File: config.mk
export PLATFORM = asap7
export DESIGN_NAME = div_arbiter
export DESIGN_NICKNAME = d
export VERILOG_FILES = /design/src/rtl/div_arbiter.sv
export SDC_FILE = /design/constraint.sdc
export NUM_CORES = 1
export LEC_CHECK = 0
export ABC_CLOCK_PERIOD_IN_PS = 720
export BUFFER_PORTS_ARGS = -buffer_cell BUFx3_ASAP7_75t_R
export CORE_MARGIN = 1
export CORE_UTILIZATION = 50
export CORNER = WC
export DETAILED_ROUTE_END_ITERATION = 16
export GPL_TIMING_DRIVEN = 0
export PLACE_DENSITY = 0.91
export SYNTH_ARGS = -nofsm -noshare
export SYNTH_HDL_FRONTEND = slang
export SYNTH_SLANG_ARGS = --single-unit
File: constraint.sdc
# times in ps, capacitances in fF
create_clock -name clk -period 720 [get_ports clk]
set_input_delay 108 -clock clk [delete_from_list [all_inputs] [get_ports clk]]
set_output_delay 108 -clock clk [all_outputs]
set_load 1 [all_outputs]
File: src/rtl/div_arbiter.sv
// div_arbiter: round-robin arbiter/sequencer sharing one sequential divider
// (start/valid handshake) among NREQ requesters. Divide-by-zero requests are
// answered directly without launching the divider.
// Optional watchdog abort of a hung divider: define DIVARB_TIMEOUT_EN.
module div_arbiter #(
  parameter int NREQ    = 4,
  parameter int W       = 10,
  parameter int TIMEOUT = 64
) (
  input  logic              clk,
  input  logic              sclr,
  input  logic [NREQ-1:0]   req,
  input  logic [NREQ*W-1:0] opA,
  input  logic [NREQ*W-1:0] opB,
  output logic [NREQ-1:0]   gnt,
  output logic [NREQ-1:0]   rsp_valid,
  output logic [W-1:0]      rsp_q,
  output logic [W-1:0]      rsp_r,
  output logic              rsp_dvz,
  output logic              rsp_ov,
  output logic              rsp_tmo,
  output logic              busy,
  output logic              div_start,
  output logic [W-1:0]      div_A,
  output logic [W-1:0]      div_B,
  output logic              div_sclr,
  input  logic              div_valid,
  input  logic [W-1:0]      div_q,
  input  logic [W-1:0]      div_r,
  input  logic              div_ov
);

  localparam int IDXW = $clog2(NREQ);

  if (NREQ < 2 || NREQ > 8 || TIMEOUT < 1) begin : g_param_check
    $error("div_arbiter: NREQ must be 2..8 and TIMEOUT >= 1");
  end

  typedef enum logic [1:0] {S_IDLE, S_ISSUE, S_WAIT, S_RESP} state_t;

  state_t          r_state;
  state_t          w_next;
  logic [IDXW-1:0] r_ptr;
  logic [IDXW-1:0] r_idx;
  logic [W-1:0]    r_a;
  logic [W-1:0]    r_b;
  logic [W-1:0]    r_q;
  logic [W-1:0]    r_r;
  logic            r_dvz;
  logic            r_ov;

  logic [IDXW-1:0] w_win;
  logic            w_any;
  logic [W-1:0]    w_a;
  logic [W-1:0]    w_b;
  logic            w_bz;
  logic [NREQ-1:0] w_own;

`ifdef DIVARB_TIMEOUT_EN
  localparam int CNTW = (TIMEOUT > 1) ? $clog2(TIMEOUT) : 1;
  logic [CNTW-1:0] r_cnt;
  logic            r_tmo;
  logic            w_abort;

  // div_valid on the final watchdog cycle takes precedence over the abort
  assign w_abort = (r_state == S_WAIT) && !div_valid && (r_cnt == CNTW'(TIMEOUT - 1));
`endif

  // Round-robin search: first asserted request starting at r_ptr, wrapping
  always_comb begin
    int unsigned j;
    w_win = '0;
    w_any = 1'b0;
    j     = 0;
    for (int unsigned k = 0; k < NREQ; k++) begin
      j = 32'(r_ptr) + k;
      if (j >= NREQ) j = j - NREQ;
      if (!w_any && req[j[IDXW-1:0]]) begin
        w_any = 1'b1;
        w_win = j[IDXW-1:0];
      end
    end
  end

  // Operand mux for the arbitration winner
  always_comb begin
    w_a = '0;
    w_b = '0;
    for (int unsigned i = 0; i < NREQ; i++) begin
      if (w_win == IDXW'(i)) begin
        w_a = opA[i*W +: W];
        w_b = opB[i*W +: W];
      end
    end
  end

  assign w_bz = (w_b == '0);

  // One-hot decode of the current owner
  always_comb begin
    w_own = '0;
    for (int unsigned i = 0; i < NREQ; i++) w_own[i] = (r_idx == IDXW'(i));
  end

  // FSM state register
  always_ff @(posedge clk or posedge sclr) begin
    if (sclr) r_state <= S_IDLE;
    else      r_state <= w_next;
  end

  // FSM next-state logic
  always_comb begin
    w_next = r_state;
    case (r_state)
      S_IDLE:  if (w_any) w_next = w_bz ? S_RESP : S_ISSUE;
      S_ISSUE: w_next = S_WAIT;
      S_WAIT: begin
        if (div_valid) w_next = S_RESP;
`ifdef DIVARB_TIMEOUT_EN
        else if (w_abort) w_next = S_RESP;
`endif
      end
      S_RESP:  w_next = S_IDLE;
      default: w_next = S_IDLE;
    endcase
  end

  // FSM outputs: grant, response strobe, divider handshake
  always_comb begin
    gnt       = '0;
    rsp_valid = '0;
    busy      = 1'b0;
    div_start = 1'b0;
    div_sclr  = sclr;
    case (r_state)
      S_ISSUE: begin
        gnt       = w_own;
        busy      = 1'b1;
        div_start = 1'b1;
      end
      S_WAIT: begin
        gnt  = w_own;
        busy = 1'b1;
`ifdef DIVARB_TIMEOUT_EN
        div_sclr = sclr | w_abort;
`endif
      end
      S_RESP: begin
        gnt       = w_own;
        busy      = 1'b1;
        rsp_valid = w_own;
      end
      default: ;
    endcase
  end

  // Owner/operand latching, result capture and pointer rotation
  always_ff @(posedge clk or posedge sclr) begin
    if (sclr) begin
      r_ptr <= '0;
      r_idx <= '0;
      r_a   <= '0;
      r_b   <= '0;
      r_q   <= '0;
      r_r   <= '0;
      r_dvz <= 1'b0;
      r_ov  <= 1'b0;
`ifdef DIVARB_TIMEOUT_EN
      r_tmo <= 1'b0;
`endif
    end else begin
      case (r_state)
        S_IDLE: begin
          if (w_any) begin
            r_idx <= w_win;
            r_a   <= w_a;
            r_b   <= w_b;
            if (w_bz) begin
              r_q   <= '0;
              r_r   <= '0;
              r_dvz <= 1'b1;
              r_ov  <= 1'b0;
`ifdef DIVARB_TIMEOUT_EN
              r_tmo <= 1'b0;
`endif
            end
          end
        end
        S_WAIT: begin
          if (div_valid) begin
            r_q   <= div_q;
            r_r   <= div_r;
            r_dvz <= 1'b0;
            r_ov  <= div_ov;
`ifdef DIVARB_TIMEOUT_EN
            r_tmo <= 1'b0;
          end else if (w_abort) begin
            r_q   <= '0;
            r_r   <= '0;
            r_dvz <= 1'b0;
            r_ov  <= 1'b0;
            r_tmo <= 1'b1;
`endif
          end
        end
        S_RESP: r_ptr <= (r_idx == IDXW'(NREQ - 1)) ? '0 : r_idx + 1'b1;
        default: ;
      endcase
    end
  end

`ifdef DIVARB_TIMEOUT_EN
  // Watchdog counter: cleared at launch, counts WAIT cycles without div_valid
  always_ff @(posedge clk or posedge sclr) begin
    if (sclr)                                r_cnt <= '0;
    else if (r_state == S_ISSUE)             r_cnt <= '0;
    else if (r_state == S_WAIT && !div_valid) r_cnt <= r_cnt + 1'b1;
  end

  assign rsp_tmo = r_tmo;
`else
  assign rsp_tmo = 1'b0;
`endif

  assign rsp_q   = r_q;
  assign rsp_r   = r_r;
  assign rsp_dvz = r_dvz;
  assign rsp_ov  = r_ov;
  assign div_A   = r_a;
  assign div_B   = r_b;

endmodule

==> flow_summary_export.csv, run 1 <==
group,metric,value,unit
cts,post_cts_resized,0,
detailed_routing,dr.max_layer_used,"M5",
cts,clk_pin_slew_worst_paths,67,ps
critical_path,critical_path.reg2reg.endpoint,"rsp_q[1]$_DFFE_PP0P_",
sta,period_minus_slack,587,ps
global_routing,grt_first_pass_wirelength,1970,um
critical_path,critical_path_peak_fanout,10,
critical_path,r2r-start,"r_ptr[1]$_DFFE_PP0P_",
sta,timing.final.crit_share,81.5,%
layout,design.final.nets,712,
sta,report.final.hold_viol_count,0,
detailed_routing,m4_wirelength,157,um
synthesis,yosysWarnings,1,
global_routing,globalRouteTotalUtil,10.1,%
sta,timing.max_slew.rel_slack,63.3,%
cts,cts-hold-fix-buffers,0,
die,coreArea,97.1,um^2
detailed_routing,vias,4253,
die,design.die.area,146,um^2
critical_path,crit_type,"reg -> reg",
sta,fin_worst_skew,7.99,ps
detailed_routing,wl_per_cell,1.77,um
synthesis,synth.distinct_cells,34,
critical_path,startpoint,"r_ptr[1]$_DFFE_PP0P_",
synthesis,post_synth_instance_area,50.7,um^2
critical_path,critPathCaptureType,"register",
synthesis,synthFlopType,"DFFASRHQNx1_ASAP7_75t_R",
synthesis,synth-seq-cells,48,
cts,clk_path_buf_depth,2,
die,placementRows,36,
cts,clockRootBuffer,"BUFx2_ASAP7_75t_R",
critical_path,crit_path_top_delay_cell,"DFFASRHQNx1_ASAP7_75t_R",
sta,setup_viol,0,
critical_path,path_common_cell,"BUFx6f_ASAP7_75t_R",
critical_path,worst_path_dominant_cell_family,"compound AO/OA/AOI/OAI gates",
critical_path,worst-path-buf-inv,3,
sta,setup_total_negative_slack,0,ps
placed_design,portBuffers,160,
synthesis,postSynth.asyncResetShare,100,%
detailed_routing,drcViolationCount,0,
critical_path,cp.arrival,645,ps
die,initial_utilization,52.2,%
die,boundaryPins,162,
detailed_routing,route.antenna.remaining_nets,0,
critical_path,worst-r2r-setup-slack,133,ps
sta,timing.fmax,1.71,GHz
critical_path,timing.critical_path.required,778,ps
detailed_routing,routed-wl-m3,550,um
run_status,outcome,"completed",
layout,layout.area.seq,18.2,um^2
sta,slew_viol_final,0,
run,maxCapViolCount,0,
cts,cts_post_setup_buffers_inserted,0,
power_and_ir_drop,max-vdd-ir-drop,3030,uV
layout,layout-area-overhead-vs-synth,38.2,%
detailed_routing,m2_length,415,um
global_routing,grt_overflow_total,0,
critical_path,worst_setup_path_endpoint,"rsp_q[1]$_DFFE_PP0P_",
detailed_routing,first_iter_violations,81,
placed_design,detailedPlace.worstSlack,111,ps
detailed_routing,vias_per_cell,6.28,
placed_design,hpwl,1010,um
placed_design,dpl-instance-area,69.4,um^2
critical_path,number_of_logic_stages_on_the_critical_path_including_buffering,10,
cts,cts-buffers-inserted,5,
sta,rsz0062_at_grt,"false",
critical_path,critPathMaxStageDelay,126,ps
die,fp.dieH,12.1,um
placed_design,gp_routability_congestion,0.549,
layout,fillers,525,
layout,fin_area,70.1,um^2
sta,max_slew.worst_pin.slew,117,ps
power_and_ir_drop,power.leakage,0.767,uW
critical_path,worstPathCellList,"OA211x2 -> BUFx6f -> OAI21x1 -> BUFx6f -> AO211x2 -> AO22x2 -> AOI221x1 -> NAND2x2 -> BUFx6f -> AO21x2",
cts,worstSkewPairLatency,83,ps
detailed_routing,drt_pass1_iterations,4,
cts,clock_sinks,48,
synthesis,synthCells,388,
sta,worst_slack,133,ps
synthesis,synthesis.area_per_instance,0.131,um^2
cts,clock_tree_from_tritoncts,"done",
power_and_ir_drop,cellPowerDensity,6830,nW/um^2
layout,multi_input_comb_area,27.3,um^2
detailed_routing,routed_wl,1200,um
layout,proportion_of_layout_cells_with_a_drive_suffix_above_1,55.7,%
cts,htreeDepth,2,
layout,antennaDiodeCount,0,
power_and_ir_drop,finalPower,479,uW
critical_path,reg2reg_depth,10,
global_routing,grt_max_degree,21,
critical_path,worstSetupStartpointType,"register",
hold_path,hold_path.class,"in -> async",
synthesis,fraction_of_the_yosys_area_taken_by_sequential_cells,35.9,%
global_routing,number_of_global_route_vias_before_repair,4234,
die,die_width,12.1,um
==> power by group <==
| group | total [uW] | switching [uW] | internal, uW | leakage (uW) |
|---|---|---|---|---|
| registers | 130 | 20.4 | 109 | 0.117 |
| logic | 319 | 139 | 179 | 0.639 |
| clock network | 30.5 | 19.9 | 10.6 | 0.0108 |
==> worst min-delay path by stage <==
stage / slack (ps) / to / start / cells past startpoint
after floorplan: 88 / r_ptr[1]$_DFFE_PP0P_ / r_ptr[1]$_DFFE_PP0P_ / 1
after global placement: 98 / r_ptr[1]$_DFFE_PP0P_ / r_ptr[1]$_DFFE_PP0P_ / 1
after detailed placement: 102 / r_ptr[1]$_DFFE_PP0P_ / r_ptr[1]$_DFFE_PP0P_ / 1
after CTS: 25 / rsp_r[2]$_DFFE_PP0P_ / sclr / 2
after global routing: 23 / rsp_r[0]$_DFFE_PP0P_ / sclr / 2
final: 27 / rsp_r[0]$_DFFE_PP0P_ / sclr / 2
==> area by class of cell <==
type,instances,share of cell area (%)
Buffer,31,4.14
Clock buffer,6,0.770
Clock inverter,2,0.250
Inverter,51,3.23
Multi-Input combinational cell,256,38.9
Sequential cell,48,26.0
Tap cell,72,3.00
Tie cell,49,3.06
Timing Repair Buffer,162,20.7
==> through the flow <==
| stage | hold slack (ps) | std cells | util, % |
|---|---|---|---|
| after floorplan | 88.5 | 435 | - |
| after global placement | 98.0 | 667 | 70.9 |
| after detailed placement | 102 | 669 | 71.4 |
| after CTS | 25.3 | 677 | 72.2 |
| after global routing | 22.8 | 677 | 72.2 |
| final | 27.5 | 677 | 72.2 |
==> placed cells by master (no fill, tap or decap), types with 2 or more instances in the layout <==
master / instances
AND2x2_ASAP7_75t_R: 49
AND3x1_ASAP7_75t_R: 7
AO211x2_ASAP7_75t_R: 12
AO21x1_ASAP7_75t_R: 49
AO21x2_ASAP7_75t_R: 21
AO222x2_ASAP7_75t_R: 10
AO31x2_ASAP7_75t_R: 2
AOI21x1_ASAP7_75t_R: 2
BUFx2_ASAP7_75t_R: 26
BUFx3_ASAP7_75t_R: 161
BUFx6f_ASAP7_75t_R: 8
DFFASRHQNx1_ASAP7_75t_R: 48
INVx1_ASAP7_75t_R: 49
INVx2_ASAP7_75t_R: 2
NAND2x1_ASAP7_75t_R: 15
NOR2x1_ASAP7_75t_R: 38
OA211x2_ASAP7_75t_R: 20
OA21x2_ASAP7_75t_R: 11
OAI21x1_ASAP7_75t_R: 5
OR2x2_ASAP7_75t_R: 2
OR3x1_ASAP7_75t_R: 2
OR3x2_ASAP7_75t_R: 2
TIEHIx1_ASAP7_75t_R: 48
==> cell usage after synthesis, drive strengths merged, types with 2 or more instances <==
library cell / count / area share, %
AO21: 70 / 13
AO222: 10 / 3.5
AOI21: 2 / 0.46
AO31: 2 / 0.92
NAND2: 16 / 2.9
DFFASRHQN: 48 / 36
INV: 51 / 4.4
OR2: 2 / 0.35
AO211: 12 / 5.5
OA21: 11 / 2.2
AND3: 7 / 1.2
BUF: 31 / 5.7
AND2: 49 / 8.5
NOR2: 38 / 6.6
OR3: 4 / 0.75
OAI21: 5 / 1.2
OA211: 20 / 4.6
==> worst reg2reg max path, delay by kind of cell (launching register included) <==
kind	cells	stage delay [ps]
compound gates	6	268
buf+inv	3	125
simple gates	1	43
flops	1	126
==> layer usage <==
metal / track usage, % / vias up
M7: 0 / -
M6: 0 / 0
M5: 3.70 / 0
M4: 5.00 / 71
M3: 19.8 / 305
M2: 21.0 / 2189
M1: - / 1688
==> state kept, by name, summed over array words and instances (netlist names) <==
name / flops
r_idx: 2
div_A: 10
r_state: 2
rsp_q: 10
rsp_ov: 1
rsp_r: 10
div_B: 10
rsp_dvz: 1
r_ptr: 2
==> cell families after synthesis <==
| family | synth area share (%) |
|---|---|
| AOI/OAI and AO/OA | 32.8 |
| and+or+nand+nor | 21.0 |
| buffers and inverters | 10.2 |
| DFF | 35.9 |
| other | 0.173 |
(Power assumes the default switching activity.)
==> run 2, diff against run 1 <==
--- a/config.mk
+++ b/config.mk
@@ -5,7 +5,7 @@
 export SDC_FILE = /design/constraint.sdc
 export NUM_CORES = 1
 export LEC_CHECK = 0
-export ABC_CLOCK_PERIOD_IN_PS = 720
+export ABC_CLOCK_PERIOD_IN_PS = 555
 export BUFFER_PORTS_ARGS = -buffer_cell BUFx3_ASAP7_75t_R
 export CORE_MARGIN = 1
 export CORE_UTILIZATION = 50
==> constraint.sdc (replaced) <==
# times in ps, capacitances in fF
create_clock -name clk -period 555 [get_ports clk]
set_input_delay 83.25 -clock clk [delete_from_list [all_inputs] [get_ports clk]]
set_output_delay 83.25 -clock clk [all_outputs]
set_load 1 [all_outputs]
==> flow_summary_export.csv, run 2 (same netlist as run 1, synthesis figures left out) <==
group,metric,value,unit
sta,report.final.hold_viol_count,0,
die,placementRows,36,
sta,max_slew.worst_pin.slew,92.8,ps
die,design.die.area,146,um^2
critical_path,crit_type,"reg -> reg",
layout,antennaDiodeCount,0,
detailed_routing,routed_wl,1270,um
detailed_routing,vias,4470,
critical_path,worstSetupStartpointType,"register",
placed_design,portBuffers,160,
placed_design,hpwl,1010,um
die,boundaryPins,162,
detailed_routing,first_iter_violations,73,
layout,layout_commonest_cell,"BUFx3_ASAP7_75t_R",
layout,fin_area,72.3,um^2
layout,design.final.nets,738,
die,fp.dieH,12.1,um
power_and_ir_drop,cellPowerDensity,8920,nW/um^2
placed_design,detailedPlace.worstSlack,-29.6,ps
sta,setup_total_negative_slack,-37.6,ps
critical_path,worst-r2r-setup-slack,-4,ps
run,maxCapViolCount,0,
sta,worst_slack,-4.07,ps
cts,clock_sinks,48,
sta,timing.max_slew.rel_slack,71.0,%
detailed_routing,drt_pass1_iterations,4,
layout,finalCoreUtilization,74.5,%
placed_design,placed_cells,669,
sta,timing.fmax,1.79,GHz
critical_path,cp.arrival,642,ps
critical_path,critPathCaptureType,"register",
critical_path,timing.critical_path.required,638,ps
global_routing,grt_overflow_total,0,
cts,htreeDepth,2,
global_routing,globalRouteTotalUtil,10.4,%
cts,clockRootBuffer,"BUFx2_ASAP7_75t_R",
cts,clock_tree_from_tritoncts,"done",
layout,layout_common_cells,"BUFx3_ASAP7_75t_R (163), INVx1_ASAP7_75t_R (49), AND2x2_ASAP7_75t_R (49)",
cts,clk_pin_slew_worst_paths,68,ps
global_routing,grt_max_degree,21,
die,die_width,12.1,um
die,coreArea,97.1,um^2
placed_design,dpl-instance-area,69.4,um^2
die,initial_utilization,52.2,%
cts,cts-buffers-inserted,5,
critical_path,r2r-start,"r_ptr[0]$_DFFE_PP0P_",
cts,worstSkewPairLatency,83,ps
global_routing,grt_first_pass_wirelength,2020,um
power_and_ir_drop,power.leakage,0.806,uW
power_and_ir_drop,max-vdd-ir-drop,4050,uV
sta,rsz0062_at_grt,"true",
sta,timing.final.crit_share,101,%
sta,fin_worst_skew,8.45,ps
detailed_routing,drcViolationCount,0,
cts,clk_path_buf_depth,2,
critical_path,reg2reg_depth,10,
sta,setup_viol,19,
run_status,failed_checks,"negative setup slack",
global_routing,number_of_global_route_vias_before_repair,4361,
layout,layout-area-overhead-vs-synth,42.7,%
hold_path,hold_path.class,"in -> async",
sta,period_minus_slack,559,ps
critical_path,critical_path_peak_fanout,5,
detailed_routing,wl_per_cell,1.81,um
critical_path,critical_path.reg2reg.endpoint,"rsp_q[1]$_DFFE_PP0P_",
placed_design,gp_routability_congestion,0.549,
sta,slew_viol_final,0,
detailed_routing,route.antenna.remaining_nets,0,
run_status,outcome,"complete, but fails checks",
detailed_routing,vias_per_cell,6.36,
layout,proportion_of_layout_cells_with_a_drive_suffix_above_1,57.7,%
layout,post_layout_cell_count,703,
[run 2: routing by layer]
metal	part of all wire [%]	routed length (um)	up-vias	global-route usage, %
M7	0	0	-	0
M4	14	172	68	5.05
M1	-	-	1740	-
M5	5.7	72	2	3.65
M3	47	604	330	20.9
M6	0	0	0	0
M2	33	424	2330	21.3
[run 2: cell type report]
type,instances,area [um^2]
multi-input cells,256,27.3
fillers,502,24.8
flip-flops and latches,48,18.2
repair buffers,191,16.9
plain buffers,28,2.70
inverters,51,2.26
tie cells,49,2.14
well taps,72,2.10
clock buffers,6,0.539
clock inverters,2,0.175
[run 2: critical path, cell delays in order, from the launching register on]
cell and delay, ps:
DFFASRHQNx1_ASAP7_75t_R 128, NAND2x1_ASAP7_75t_R 33, AO21x2_ASAP7_75t_R 50, OAI21x1_ASAP7_75t_R 40, BUFx6f_ASAP7_75t_R 41, AND2x2_ASAP7_75t_R 30
OR3x2_ASAP7_75t_R 57, AOI221x1_ASAP7_75t_R 52, NAND2x2_ASAP7_75t_R 43, BUFx6f_ASAP7_75t_R 40, AO21x2_ASAP7_75t_R 38
[run 2: how the worst max path moves through the flow]
stage,from,end,slack [ps],cells after the start
floorplan,r_ptr[1]$_DFFE_PP0P_,rsp_q[0]$_DFFE_PP0P_,28,10
global placement,req[1],rsp_q[1]$_DFFE_PP0P_,-20,12
detailed placement,req[1],rsp_q[1]$_DFFE_PP0P_,-30,12
CTS,r_ptr[0]$_DFFE_PP0P_,rsp_r[8]$_DFFE_PP0P_,-8,10
global route,r_ptr[0]$_DFFE_PP0P_,rsp_q[1]$_DFFE_PP0P_,-20,10
finish,r_ptr[0]$_DFFE_PP0P_,rsp_q[1]$_DFFE_PP0P_,-4,10
[run 2: through the flow]
stage	total power, uW	hold WS, ps
3_3_place_gp	576	98.0
4_1_cts	637	0.569
3_5_place_dp	585	102
5_1_grt	671	24.5
6_report	645	28.6
2_1_floorplan	475	88.5
[run 2: timing repair]
item | 4_1_cts | 5_1_grt
setup endpoints to repair | 22 | 22
pin swaps | 13 | 9
gates cloned | 3 | 1
hold buffers | 0 | 1
hold endpoints to repair | 0 | 10
resized for setup | 9 | 5
setup buffers | 16 | 8
[run 2: report_power, final]
part / total [uW] / switching, uW / internal (uW)
Clock: 39.9 / 26.1 / 13.8
Sequential: 168 / 26.2 / 141
Combinational: 438 / 189 / 248
==> run 3, diff against run 2 <==
==> config.mk (replaced) <==
export PLATFORM = asap7
export DESIGN_NAME = div_arbiter
export DESIGN_NICKNAME = d
export VERILOG_FILES = /design/src/rtl/div_arbiter.sv
export SDC_FILE = /design/constraint.sdc
export NUM_CORES = 1
export LEC_CHECK = 0
export ABC_CLOCK_PERIOD_IN_PS = 730
export BUFFER_PORTS_ARGS = -buffer_cell BUFx3_ASAP7_75t_R
export CORE_MARGIN = 1.2
export CORE_UTILIZATION = 54
export CORNER = WC
export DETAILED_ROUTE_END_ITERATION = 16
export GPL_TIMING_DRIVEN = 0
export PLACE_DENSITY = 0.95
export SLEW_MARGIN = 30
export SYNTH_ARGS = -nofsm -noshare
export SYNTH_HDL_FRONTEND = slang
export SYNTH_SLANG_ARGS = --single-unit
==> constraint.sdc (replaced) <==
# times in ps, capacitances in fF
create_clock -name clk -period 730 [get_ports clk]
set_input_delay 109.5 -clock clk [delete_from_list [all_inputs] [get_ports clk]]
set_output_delay 109.5 -clock clk [all_outputs]
set_load 1 [all_outputs]
==> flow_summary_export.csv, run 3 (same netlist as run 1, synthesis figures left out) <==
group,metric,value,unit
die,coreArea,90.8,um^2
run_status,outcome,"completed",
layout,post_layout_cell_count,675,
global_routing,grt_first_pass_wirelength,2040,um
sta,timing.fmax,1.72,GHz
power_and_ir_drop,max-vdd-ir-drop,2770,uV
cts,post_cts_resized,0,
power_and_ir_drop,seq_power_share,27.0,%
detailed_routing,first_iter_violations,57,
sta,report.final.hold_viol_count,0,
detailed_routing,vias_per_cell,6.43,
global_routing,globalRouteTotalUtil,10.4,%
global_routing,grt_max_degree,19,
cts,clockRootBuffer,"BUFx2_ASAP7_75t_R",
global_routing,grt_overflow_total,0,
power_and_ir_drop,power.share.clock,6.3,%
cts,htreeDepth,2,
cts,clock_sinks,48,
critical_path,worstSetupStartpointType,"register",
layout,layout_common_cells,"BUFx3_ASAP7_75t_R (161), INVx1_ASAP7_75t_R (49), AO21x1_ASAP7_75t_R (49), AND2x2_ASAP7_75t_R (49)",
layout,layout_commonest_cell,"BUFx3_ASAP7_75t_R",
sta,fin_worst_skew,8.60,ps
critical_path,timing.critical_path.required,789,ps
die,initial_utilization,55.8,%
critical_path,critPathMaxStageDelay,124,ps
cts,clk_pin_slew_worst_paths,67,ps
die,placementRows,35,
critical_path,worstPathCellList,"OA211x2 -> BUFx6f -> OAI21x1 -> BUFx6f -> AO211x2 -> AO22x2 -> AOI221x1 -> NAND2x2 -> BUFx6f -> AO21x2",
cts,cts-hold-fix-buffers,0,
detailed_routing,drt_pass1_iterations,2,
placed_design,hpwl,1060,um
global_routing,number_of_global_route_vias_before_repair,4310,
cts,clk_path_buf_depth,2,
layout,layout-area-overhead-vs-synth,38.0,%
placed_design,placed_cells,667,
sta,setup_viol,0,
sta,timing.final.crit_share,79.5,%
critical_path,path_common_cell,"BUFx6f_ASAP7_75t_R",
sta,max_slew.worst_pin.slew,122,ps
sta,period_minus_slack,580,ps
power_and_ir_drop,power.internal,295,uW
power_and_ir_drop,cellPowerDensity,6780,nW/um^2
die,fp.dieH,12.1,um
critical_path,crit_path_top_delay_cell,"DFFASRHQNx1_ASAP7_75t_R",
die,boundaryPins,162,
sta,rsz0062_at_grt,"false",
placed_design,gp_routability_congestion,0.525,
detailed_routing,route.antenna.remaining_nets,0,
critical_path,critPathCaptureType,"register",
layout,antennaDiodeCount,0,
power_and_ir_drop,power.leakage,0.766,uW
sta,timing.max_slew.rel_slack,61.9,%
hold_path,hold_path.class,"in -> async",
detailed_routing,wl_per_cell,1.87,um
layout,design.final.nets,712,
die,design.die.area,146,um^2
power_and_ir_drop,sw_frac_of_total,37.7,%
cts,cts-buffers-inserted,5,
critical_path,cp.arrival,639,ps
detailed_routing,drcViolationCount,0,
detailed_routing,routed_wl,1260,um
detailed_routing,vias,4343,
power_and_ir_drop,p_sw,179,uW
power_and_ir_drop,power_frac_comb,66.8,%
placed_design,portBuffers,160,
cts,cts_post_setup_buffers_inserted,0,
die,die_width,12.1,um
sta,setup_total_negative_slack,0,ps
cts,worstSkewPairLatency,83,ps
critical_path,critical_path_peak_fanout,10,
cts,clock_tree_from_tritoncts,"done",
layout,proportion_of_layout_cells_with_a_drive_suffix_above_1,55.7,%
critical_path,crit_type,"reg -> reg",
sta,slew_viol_final,0,
run,maxCapViolCount,0,
run 3: cell count changes in the layout (fill, tap and decap cells not counted):
cell                 change
BUFx4f_ASAP7_75t_R       +1
BUFx6f_ASAP7_75t_R       -5
INVx5_ASAP7_75t_R        -1
BUFx12f_ASAP7_75t_R      -1
INVx2_ASAP7_75t_R        -1
BUFx3_ASAP7_75t_R        -2
BUFx2_ASAP7_75t_R       -19
BUFx10_ASAP7_75t_R       +1
INVx4_ASAP7_75t_R        +1
AO21x2_ASAP7_75t_R       -1
AO21x1_ASAP7_75t_R       +1
run 3: routing by layer:
metal / global-route usage, % / wire length (um)
M2: 21.6 / 428
M3: 21.2 / 598
M4: 4.73 / 164
M5: 3.63 / 72
M6: 0 / 0
M7: 0 / 0
run 3: worst paths after layout:
kind	end	start	slack [ps]	cells after the start
worst max-delay path	rsp_r[5]$_DFFE_PP0P_	r_ptr[1]$_DFFE_PP0P_	150	10
worst min-delay path	rsp_r[6]$_DFFE_PP0P_	sclr	26	2
worst max register to register	rsp_r[5]$_DFFE_PP0P_	r_ptr[1]$_DFFE_PP0P_	150	10
worst min register to register	r_ptr[1]$_DFFE_PP0P_	r_ptr[1]$_DFFE_PP0P_	97	1
max in group asynchronous	r_idx[1]$_DFFE_PP0P_	sclr	604	3
min in group clk	rsp_q[8]$_DFFE_PP0P_	div_q[8]	69	3
run 3: final cells by class:
cell class | instances | area [um^2]
multi-input combinational | 256 | 27.3
fill | 454 | 20.9
sequential | 48 | 18.2
timing repair buffer | 162 | 14.4
buffer | 31 | 2.90
inverter | 51 | 2.27
tie | 49 | 2.14
tap | 70 | 2.04
clock buffer | 7 | 0.612
clock inverter | 1 | 0.0875
run 3: power groups by stage:
| stage | clock network [uW] | registers [uW] | logic [uW] |
|---|---|---|---|
| final | 29.8 | 128 | 317 |
| after global routing | 31.5 | 130 | 332 |
| after global placement | 0 | 129 | 309 |
| after CTS | 30.2 | 128 | 318 |
| after floorplan | 0 | 128 | 234 |
| after detailed placement | 0 | 130 | 316 |
run 3: critical path: cells and delay by family (launching register included):
family / cells / cell delay (ps)
compound gates: 6 / 262
flops: 1 / 124
buf+inv: 3 / 123
simple gates: 1 / 41
run 3: metrics by stage:
stage | utilization [%] | setup slack (ps) | power, uW | hold slack, ps | cell area, um^2
floorplan | - | 192 | 361 | 88.5 | 52.8
global placement | 75.7 | 129 | 439 | 96.6 | 68.8
detailed placement | 76.2 | 120 | 446 | 99.9 | 69.3
CTS | 77.0 | 149 | 476 | 25.1 | 70.0
global route | 77.0 | 127 | 493 | 21.3 | 70.0
finish | 77.0 | 150 | 474 | 26.2 | 70.0
